### config.mk
export PLATFORM = ihp-sg13g2
export DESIGN_NAME = prince_ti_sbox_seq
export DESIGN_NICKNAME = d
export VERILOG_FILES = /design/src/rtl/prince_ti_sbox_seq.sv
export SDC_FILE = /design/constraint.sdc
export NUM_CORES = 1
export LEC_CHECK = 0
export CAP_MARGIN = 40
export CORE_MARGIN = 25
export CORE_UTILIZATION = 45
export DETAILED_ROUTE_END_ITERATION = 8
export DONT_BUFFER_PORTS = 1
export PLACE_DENSITY = 0.61
export SLEW_MARGIN = 20
export SYNTH_ARGS = -nofsm -noshare
export SYNTH_HDL_FRONTEND = slang
export SYNTH_SLANG_ARGS = --single-unit
### constraint.sdc
create_clock -name clk -period 1 [get_ports clk]
set_input_delay 0.2 -clock clk [delete_from_list [all_inputs] [get_ports clk]]
set_output_delay 0.2 -clock clk [all_outputs]
set_load 0.01 [all_outputs]
### src/rtl/prince_ti_sbox_seq.sv
// Nibble-serial sequencer feeding one shared PRINCE TI S-box with all 16 nibbles of every share.
// Optional macro PRINCE_SBOX_INV_EN adds inv/sb_inv to select the inverse S-box per operation.
module prince_ti_sbox_seq #(
    parameter int SHARES   = 3,
    parameter int SBOX_LAT = 3,
    parameter int NIBBLES  = 16
) (
    input  logic                  clk,
    input  logic                  rst,
    input  logic                  start,
    input  logic [64*SHARES-1:0]  state_in,
`ifdef PRINCE_SBOX_INV_EN
    input  logic                  inv,
    output logic                  sb_inv,
`endif
    output logic                  busy,
    output logic                  done,
    output logic [64*SHARES-1:0]  state_out,
    output logic [4*SHARES-1:0]   sb_in,
    output logic                  sb_in_valid,
    output logic                  sb_en,
    input  logic [4*SHARES-1:0]   sb_out
);

    typedef enum logic [1:0] {
        IDLE  = 2'd0,
        FEED  = 2'd1,
        DRAIN = 2'd2,
        DONE  = 2'd3
    } state_t;

    localparam logic [3:0] LAST_NIB = 4'(NIBBLES - 1);

    state_t                 state;
    state_t                 state_next;
    logic [64*SHARES-1:0]   isr;
    logic [64*SHARES-1:0]   isr_shift;
    logic [64*SHARES-1:0]   osr;
    logic [64*SHARES-1:0]   osr_next;
    logic [3:0]             issue_cnt;
    logic [3:0]             cap_cnt;
    logic [SBOX_LAT-1:0]    vdl;
    logic                   cap_live;
    logic                   accept;
    logic [SHARES-1:0]      unused_osr_lsn;

    assign cap_live = vdl[SBOX_LAT-1];
    assign accept   = (state == IDLE) && start;

    // Per-share shift paths; the nibble falling out of the output register is discarded.
    always_comb begin
        isr_shift      = '0;
        osr_next       = '0;
        unused_osr_lsn = '0;
        for (int s = 0; s < SHARES; s++) begin
            isr_shift[64*s +: 64] = {4'h0, isr[64*s+4 +: 60]};
            osr_next[64*s +: 64]  = {sb_out[4*s +: 4], osr[64*s+4 +: 60]};
            unused_osr_lsn[s]     = ^osr[64*s +: 4];
        end
    end

    always_comb begin
        state_next  = state;
        busy        = 1'b1;
        done        = 1'b0;
        sb_in       = '0;
        sb_in_valid = 1'b0;
        sb_en       = 1'b0;
        case (state)
            IDLE: begin
                busy = 1'b0;
                if (start) begin
                    state_next = FEED;
                end
            end
            FEED: begin
                sb_en       = 1'b1;
                sb_in_valid = 1'b1;
                for (int s = 0; s < SHARES; s++) begin
                    sb_in[4*s +: 4] = isr[64*s +: 4];
                end
                if (issue_cnt == LAST_NIB) begin
                    state_next = DRAIN;
                end
            end
            DRAIN: begin
                sb_en = 1'b1;
                if (cap_live && (cap_cnt == LAST_NIB)) begin
                    state_next = DONE;
                end
            end
            DONE: begin
                done       = 1'b1;
                state_next = IDLE;
            end
            default: begin
                state_next = IDLE;
            end
        endcase
    end

    // The valid delay line tracks the datapath latency so captures line up with sb_out.
    always_ff @(posedge clk) begin
        if (rst) begin
            state     <= IDLE;
            isr       <= '0;
            osr       <= '0;
            issue_cnt <= '0;
            cap_cnt   <= '0;
            vdl       <= '0;
            state_out <= '0;
        end else begin
            state  <= state_next;
            vdl[0] <= sb_in_valid;
            for (int i = 1; i < SBOX_LAT; i++) begin
                vdl[i] <= vdl[i-1];
            end
            if (accept) begin
                isr       <= state_in;
                issue_cnt <= '0;
            end else if (state == FEED) begin
                isr       <= isr_shift;
                issue_cnt <= issue_cnt + 4'd1;
            end
            if (accept) begin
                cap_cnt <= '0;
            end else if (cap_live) begin
                osr     <= osr_next;
                cap_cnt <= cap_cnt + 4'd1;
            end
            // The final nibble lands in the same edge, so take the shifted value.
            if ((state == DRAIN) && (state_next == DONE)) begin
                state_out <= osr_next;
            end
        end
    end

`ifdef PRINCE_SBOX_INV_EN
    logic inv_q;

    always_ff @(posedge clk) begin
        if (rst) begin
            inv_q <= 1'b0;
        end else if (accept) begin
            inv_q <= inv;
        end
    end

    assign sb_inv = inv_q;
`endif

endmodule

==> results_dict.tcl, run 1 <==
set metrics [dict create \
    yosys.area.top_type "dfrbpq_1" \
    drt_iter0_markers 1638 \
    slew_headroom 0.552 \
    finalSetupTns_ps -109850 \
    power.density_nw_per_um2 793 \
    critPathLaunchType "flip-flop" \
    drive_gt1_frac 0.347 \
    critPathBufInv 7 \
    synthTopCellsByArea "dfrbpq_1 55%, nand2_1 8.2%, nand2_2 7.5%" \
    cpMostUsedCell "buf_16" \
    worst_slew_pin_slew_ps 1120 \
    outcome "complete, but fails checks" \
    cp.required_ps 1180 \
    avgSynthCellArea_sq_um 18.5 \
    ys_seq_elements 577 \
    fmax_mhz 753 \
    synth_top_area_share 0.553 \
    syn-cell-area_sq_um 51100 \
    p_comb_frac 0.080 \
    ff2ff_setup_slack_ps -330 \
    track_usage 0.0979 \
    wirelength_mm 124 \
    via_count 22783 \
    wl_per_cell_um 31.7 \
    p_leak_nw 3170 \
    postRouteAntennaNets 0 \
    die_y_um 387 \
    ys_warn_count 1 \
    swShare 0.163 \
    first_global_vias 22951 \
    ios 415 \
    hold_viol 2 \
    maxCapViolCount 0 \
    arrival_ps 1510 \
    diodes 0 \
    synth_most_common_cell "nand2_1" \
    grt_first_pass_wirelength_mm 172 \
    crit_path_end_kind "flip-flop" \
    hold_class "in2reg" \
    grt-ovfl-total 0 \
    p_total_w 0.0586 \
    nets 4094 \
    clock_path_buffers 3 \
    max_stage_delay_ps 200 \
    crit_fanout 7 \
    p_seq_frac 0.553 \
    cts_tree "done" \
    clk_pin_slew_ps 30 \
    antenna_found_initial 0 \
    violations "negative hold slack, max-fanout violations, negative setup slack" \
    clk_latency_ps 340 \
    grt_max_degree 578 \
    numCtsBuffers 90 \
    drt_pass1_iterations 5 \
    post-dp-hpwl_mm 79.9 \
    drv_slew 0 \
    ys_seq_area_frac 0.553 \
    start_util 0.457 \
    clock-root-buffer "buf_16" \
    via_per_inst 5.85 \
    criticalPathCategory "reg2reg" \
    skew_ps 8.40 \
    yosysUniqueCellTypes 28 \
    syn_inst 2754 \
    switching_power_w 0.00957 \
    ys_top_cells_by_count "580 x nand2_1, 577 x dfrbpq_1, 375 x a21oi_1" \
    pre_cts_ws_ps -561 \
    rsz0062_at_grt "true" \
    die_area_sq_um 150000 \
    clkPwrFrac 0.366 \
    post-route-min-period_ps 1330 \
    port_buffers 0 \
    syn_to_final_growth_pct 44.7 \
    critical-path-top-delay-family "buffers and inverters" \
    die_width_um 387 \
    crit_chain "buf_1 > nor2_2 > and2_2 > buf_16 > buf_16 > buf_16 > buf_16 > buf_16 > buf_16 > a21oi_2 > a221oi_1" \
    drc 0 \
    cts_sinks 577 \
    setup_slack_ps -328 \
    finalCritPeriodShare 1.33 \
    drv_fanout 1 \
    holdWs_ps -6.81 \
    tap-cell-count 0 \
    slowest_stage "dfrbpq_2" \
    floorplan.core_area_sq_um 112000 \
    num_rows 88 \
    place.gp.congestion 0.577 \
    ys.flop_type "dfrbpq_1" \
    setup-violations-final 590 \
    htree_levels 4 \
    irDropWorstVdd_v 0.0483 \
    p_int_w 0.0490 \
]
path summary, 6_finish.rpt:
kind / from / end / cells past startpoint
worst max-delay path: state[0] / isr[78] / 11
worst min-delay path: rst / isr[69] / 1
worst max register to register: state[0] / isr[78] / 11
worst min register to register: vdl[0] / vdl[1] / 1
layout by cell type (no fill, tap or decap), drive strengths merged:
master / instances
nand2: 930
buf: 603
tiehi: 577
dfrbpq: 577
a21oi: 555
dlygate4sd3: 203
inv: 186
a221oi: 180
nand3: 14
o21ai: 14
nor2: 14
nand2b: 14
nor3: 9
xor2: 5
nand4: 3
xnor2: 3
nor2b: 3
and2: 2
or3: 1
a21o: 1
metrics by stage:
step           area, sq um  instances  utilization
3_5_place_dp         56300       3471        0.504
5_1_grt              73900       3894        0.661
2_1_floorplan        55300       3330            -
4_1_cts              70700       3852        0.633
3_3_place_gp         56200       3459        0.503
6_report             73900       3894        0.661
routing by layer:
metal | vias to the layer above | routed length (um) | GRT usage
Metal5 | - | 252 | 0
Metal4 | 20 | 5620 | 0.00394
Metal3 | 751 | 50100 | 0.150
Metal2 | 10592 | 67500 | 0.247
Metal1 | 11420 | - | -
area by class of cell:
type | instances | area, sq um
Sequential cell | 577 | 28300
Clock buffer | 98 | 4450
Fill cell | 4773 | 37900
Multi-Input combinational cell | 1748 | 19000
Inverter | 185 | 1030
Tie cell | 577 | 4190
Timing Repair Buffer | 708 | 17000
Clock inverter | 1 | 5.44
state kept, by name, summed over array words and instances, names as in the netlist:
name / cells
cap_cnt: 4
isr: 192
issue_cnt: 4
osr: 180
state: 2
state_out: 192
vdl: 3
power groups by stage:
stage / Sequential (W) / Clock, W / Combinational [W]
after global routing: 0.0325 / 0.0225 / 0.00497
after detailed placement: 0.0326 / 0 / 0.00209
after floorplan: 0.0325 / 0 / 0.00167
after global placement: 0.0326 / 0 / 0.00202
after CTS: 0.0324 / 0.0216 / 0.00381
final: 0.0324 / 0.0215 / 0.00471
logic make-up after synthesis:
family	count (synthesis)	synth area share
and+or+nand+nor	990	0.168
DFF	577	0.553
AOI/OAI and AO/OA	750	0.172
buffers and inverters	428	0.105
xor gates and xnor gates	8	0.00227
other	1	0.000142
timing repair:
action | CTS | global route
hold endpoints to repair | 215 | 0
pin swaps | 206 | 146
setup buffers | 81 | 65
gates resized for setup | 613 | 352
endpoints found under the setup margin | 590 | 590
hold buffers | 203 | 0
No activity file was read; power rests on OpenSTA's default activity.
==> run 2, diff against run 1 <==
--- a/config.mk
+++ b/config.mk
@@ -7,10 +7,10 @@
 export LEC_CHECK = 0
 export CAP_MARGIN = 40
 export CORE_MARGIN = 25
-export CORE_UTILIZATION = 45
+export CORE_UTILIZATION = 35
 export DETAILED_ROUTE_END_ITERATION = 8
 export DONT_BUFFER_PORTS = 1
-export PLACE_DENSITY = 0.61
+export PLACE_DENSITY = 0.48
 export SLEW_MARGIN = 20
 export SYNTH_ARGS = -nofsm -noshare
 export SYNTH_HDL_FRONTEND = slang
==> results_dict.tcl, run 2 (synthesized netlist as in run 1, its figures left out) <==
set metrics [dict create \
    clkPwrFrac 0.368 \
    syn_to_final_growth_pct 47.9 \
    grt_max_degree 578 \
    layout_commonest_cell "nand2_2" \
    postRouteAntennaNets 0 \
    port_buffers 0 \
    grt_first_pass_wirelength_mm 174 \
    p_leak_nw 5070 \
    track_usage 0.0803 \
    wirelength_mm 120 \
    route.metal4.wl_mm 1.89 \
    rsz0062_at_grt "true" \
    dr_wl_metal3_mm 53.0 \
    drv_slew 0 \
    critical_path.endpoint "isr[22]" \
    routed.top_layer "Metal5" \
    floorplan.core_area_sq_um 144000 \
    r2r_start "state[1]" \
    cp.required_ps 1170 \
    critPathLaunchType "flip-flop" \
    wl_metal2_mm 65.1 \
    hp-start "rst" \
    post-route-min-period_ps 1300 \
    dp.cells 3462 \
    hold_buffers 199 \
    nets 4084 \
    setup_slack_ps -301 \
    via_count 21340 \
    mostFrequentLayoutCells "601 x nand2_2, 577 x tiehi, 574 x dfrbpq_1" \
    p_seq_frac 0.553 \
    place.gp.congestion 0.537 \
    drt_pass1_iterations 5 \
    swShare 0.165 \
    drive_gt1_frac 0.409 \
    die_area_sq_um 187000 \
    ff2ff_setup_slack_ps -300 \
    fmax_mhz 769 \
    htree_levels 4 \
    power.density_nw_per_um2 775 \
    r2r_end "isr[22]" \
    cts_sinks 577 \
    clock_path_buffers 3 \
    maxCapViolCount 0 \
    numCtsBuffers 90 \
    irDropWorstVdd_v 0.0485 \
    p_comb_frac 0.079 \
    hold_viol 72 \
    via_per_inst 5.49 \
    clk_latency_ps 340 \
    crit_path_end_kind "flip-flop" \
    drc 0 \
    crit_fanout 7 \
    drt_iter0_markers 1059 \
    post-dp-hpwl_mm 85.6 \
    ios 415 \
    skew_ps 10.2 \
    first_global_vias 22861 \
    die_width_um 432 \
    hold_class "in2reg" \
    instances_no_fill 3884 \
    die_y_um 432 \
    arrival_ps 1470 \
    pre_cts_ws_ps -600 \
    switching_power_w 0.00965 \
    worstRegToRegCells 10 \
    holdWs_ps -61.1 \
    setup-violations-final 578 \
    num_rows 100 \
    antenna_found_initial 6 \
    wl_per_cell_um 30.9 \
    violations "negative hold slack, max-fanout violations, negative setup slack" \
    drv_fanout 3 \
    largestRegisters "isr (192), state_out (192), osr (180)" \
    tap-cell-count 0 \
    start_util 0.354 \
    critPathLaunch "state[1]" \
    p_int_w 0.0489 \
    clock-root-buffer "buf_16" \
    diodes 0 \
    slew_headroom 0.566 \
    grt-ovfl-total 0 \
    criticalPathCategory "reg2reg" \
    worst_slew_pin_slew_ps 1090 \
    cts_tree "done" \
    outcome "complete, but fails checks" \
    clk_pin_slew_ps 30 \
    finalCritPeriodShare 1.30 \
]
[run 2: cell types whose count changed in the layout (fill, tap and decap cells not counted), moves of 6 or more]
| cell | previous run | this run |
|---|---|---|
| nand2_1 | 442 | 329 |
| buf_2 | 36 | 45 |
| buf_16 | 303 | 322 |
| buf_1 | 124 | 90 |
| nor3_1 | 7 | 1 |
| a21oi_1 | 198 | 104 |
| nor3_2 | 2 | 8 |
| a21oi_2 | 357 | 451 |
| nand2_2 | 488 | 601 |
[run 2: worst max-delay path, stage by stage (launching register included)]
cell      delay (ps)
dfrbpq_2         210
buf_2             90
nor2_2            40
buf_2             80
and2_2           120
buf_16           100
buf_16            90
buf_16            90
buf_16            80
buf_8             70
a221oi_1         170
[run 2: through the flow]
step | util | total power, W | hold slack (ps) | setup TNS (ps) | cell area [sq um]
after floorplan | - | 0.0341 | 246 | -12430 | 55300
after detailed placement | 0.390 | 0.0347 | 250 | -155920 | 56200
after global placement | 0.390 | 0.0346 | 256 | -134140 | 56100
after CTS | 0.493 | 0.0577 | 4.17 | -135090 | 71000
final | 0.524 | 0.0586 | -61.1 | -122810 | 75500
after global routing | 0.524 | 0.0602 | -124 | -181840 | 75500
[run 2: cell type report]
class	count	area, sq um
Fill cell	7503	68500
Sequential cell	577	28300
Multi-Input combinational cell	1748	19900
Timing Repair Buffer	698	17700
Clock buffer	98	4450
Tie cell	577	4190
Inverter	185	1040
Clock inverter	1	5.44
[run 2: power by group through the flow]
| stage | logic (W) | clock network [W] | registers (W) |
|---|---|---|---|
| global placement | 0.00210 | 0 | 0.0326 |
| CTS | 0.00344 | 0.0219 | 0.0323 |
| detailed placement | 0.00214 | 0 | 0.0326 |
| global route | 0.00497 | 0.0228 | 0.0324 |
| finish | 0.00464 | 0.0216 | 0.0324 |
| floorplan | 0.00167 | 0 | 0.0325 |
[run 2: worst min path at each step]
| stage | endpoint | slack, ps | cells past startpoint |
|---|---|---|---|
| finish | isr[65] | -60 | 1 |
| global route | isr[142] | -120 | 1 |
| CTS | isr[178] | 4 | 2 |
| detailed placement | vdl[1] | 250 | 1 |
| global placement | vdl[1] | 260 | 1 |
| floorplan | vdl[1] | 250 | 1 |
[run 2: per-layer routing]
metal | vias to the layer above | global-route usage
Metal5 | - | 0
Metal4 | 12 | 0.00126
Metal3 | 291 | 0.131
Metal2 | 9656 | 0.195
Metal1 | 11381 | -
[run 2: repair_timing]
action,in CTS,in global routing
setup buffers,84,64
endpoints found under the setup margin,587,590
pin swaps,278,364
gates resized for setup,685,537
endpoints found under the hold margin,211,121
==> run 3, diff against run 2 <==
--- a/config.mk
+++ b/config.mk
@@ -10,7 +10,7 @@
 export CORE_UTILIZATION = 35
 export DETAILED_ROUTE_END_ITERATION = 8
 export DONT_BUFFER_PORTS = 1
-export PLACE_DENSITY = 0.48
+export PLACE_DENSITY = 0.47
 export SLEW_MARGIN = 20
 export SYNTH_ARGS = -nofsm -noshare
 export SYNTH_HDL_FRONTEND = slang
==> constraint.sdc (replaced) <==
create_clock -name clk -period 1.2 [get_ports clk]
set_input_delay 0.24 -clock clk [delete_from_list [all_inputs] [get_ports clk]]
set_output_delay 0.24 -clock clk [all_outputs]
set_load 0.01 [all_outputs]
==> results_dict.tcl, run 3 (synthesized netlist as in run 1, its figures left out) <==
set metrics [dict create \
    outcome "complete, but fails checks" \
    violations "max-fanout violations, negative setup slack" \
    via_per_inst 5.46 \
    via_count 20807 \
    criticalPathCategory "reg2out" \
    finalSetupTns_ps -21150 \
    ff2ff_setup_slack_ps -120 \
    crit_cells 8 \
    hold_class "in2reg" \
    critPathBufInv 6 \
    worst_slew_pin_slew_ps 833 \
    postRouteAntennaNets 0 \
    irDropWorstVdd_v 0.0161 \
    skew_ps 11.1 \
    wirelength_mm 113 \
    drc 0 \
    num_rows 100 \
    tap-cell-count 0 \
    clk_latency_ps 340 \
    start_util 0.354 \
    r2r_start "state[0]" \
    route.metal4.wl_mm 1.12 \
    crit_fanout 8 \
    grt_max_degree 578 \
    drt_pass1_iterations 4 \
    cpMostUsedCell "buf_8" \
    largestRegisters "isr (192), state_out (192), osr (180)" \
    post-dp-hpwl_mm 83.6 \
    die_area_sq_um 187000 \
    cts_sinks 577 \
    slowest_stage "dfrbpq_2" \
    setup-violations-final 432 \
    nets 4011 \
    ios 415 \
    numCtsBuffers 90 \
    fill_cells 8073 \
    critical_path.endpoint "sb_in[4]" \
    max_stage_delay_ps 190 \
    antenna_found_initial 0 \
    r2r_end "state_out[90]" \
    final_util 0.482 \
    slew_headroom 0.668 \
    routed.top_layer "Metal4" \
    wl_per_cell_um 29.7 \
    critical-path-top-delay-family "buffers and inverters" \
    syn_to_final_growth_pct 36.0 \
    setup_slack_ps -125 \
    hold_viol 0 \
    diodes 0 \
    maxCapViolCount 0 \
    clk_pin_slew_ps 30 \
    power.density_nw_per_um2 688 \
    critPathLaunchType "flip-flop" \
    cts_tree "done" \
    die_y_um 432 \
    mostFrequentLayoutCells "577 x tiehi, 574 x dfrbpq_1, 487 x nand2_1" \
    place.gp.congestion 0.531 \
    finalCritPeriodShare 1.10 \
    drive_gt1_frac 0.298 \
    dr_wl_metal3_mm 51.1 \
    drt_iter0_markers 1013 \
    wl_metal2_mm 61.1 \
    arrival_ps 1090 \
    fmax_mhz 755 \
    post-route-min-period_ps 1330 \
    die_width_um 432 \
    crit_chain "buf_8 > inv_4 > nand2_2 > buf_8 > buf_16 > buf_16 > buf_8 > nor2_2" \
    track_usage 0.0776 \
    first_global_vias 22426 \
    rsz0062_at_grt "true" \
    p_leak_nw 5250 \
    port_buffers 0 \
    clock_path_buffers 3 \
    grt-ovfl-total 0 \
    worstRegToRegCells 10 \
    pre_cts_ws_ps -550 \
    drv_slew 0 \
    grt_first_pass_wirelength_mm 169 \
    crit_path_end_kind "output port" \
    drv_fanout 5 \
    htree_levels 4 \
    layout_commonest_cell "tiehi" \
    cp.required_ps 960 \
    clock-root-buffer "buf_16" \
    critPathLaunch "state[1]" \
    floorplan.core_area_sq_um 144000 \
]
run 3: layout make-up:
| cell class | count | area, sq um | area share |
|---|---|---|---|
| Clock inverter | 1 | 5.44 | 0.0000784 |
| Sequential cell | 577 | 28300 | 0.407 |
| Tie cell | 577 | 4190 | 0.0603 |
| Multi-Input combinational cell | 1748 | 18100 | 0.261 |
| Timing Repair Buffer | 625 | 13400 | 0.193 |
| Clock buffer | 98 | 4450 | 0.0640 |
| Inverter | 185 | 1030 | 0.0148 |
run 3: metal layers:
layer	global-route usage	vias to the layer above
Metal4	0.000404	0
Metal1	-	11246
Metal3	0.127	185
Metal2	0.189	9376
Metal5	0	-
run 3: where the power goes:
group	switching (W)	internal, W	total [W]
registers	0.000194	0.0267	0.0269
clock network	0.00604	0.0119	0.0179
logic	0.00145	0.00148	0.00293
total	0.00769	0.0401	0.0478
run 3: worst min path at each step:
stage | endpoint | slack (ps) | cells past startpoint | start
finish | isr[123] | 70 | 2 | state_in[123]
detailed placement | vdl[1] | 260 | 1 | vdl[0]
global placement | vdl[1] | 250 | 1 | vdl[0]
global route | isr[181] | 4 | 2 | state_in[181]
floorplan | vdl[1] | 250 | 1 | vdl[0]
CTS | isr[142] | 0.5 | 2 | state_in[142]
run 3: repair_timing:
item	CTS	global route
pin swaps	195	102
hold endpoints to repair	191	38
hold buffers	179	2
resized for setup	465	158
endpoints found under the setup margin	417	582
cloned	0	1
setup buffers	87	14
run 3: metrics by stage:
step | total power [W] | hold WS [ps] | instance area, sq um | cells
2_1_floorplan | 0.0284 | 246 | 55300 | 3330
3_3_place_gp | 0.0288 | 254 | 55700 | 3451
3_5_place_dp | 0.0289 | 257 | 55700 | 3459
4_1_cts | 0.0477 | 0.463 | 68200 | 3799
5_1_grt | 0.0491 | 4.29 | 69500 | 3811
6_report | 0.0478 | 65.1 | 69500 | 3811
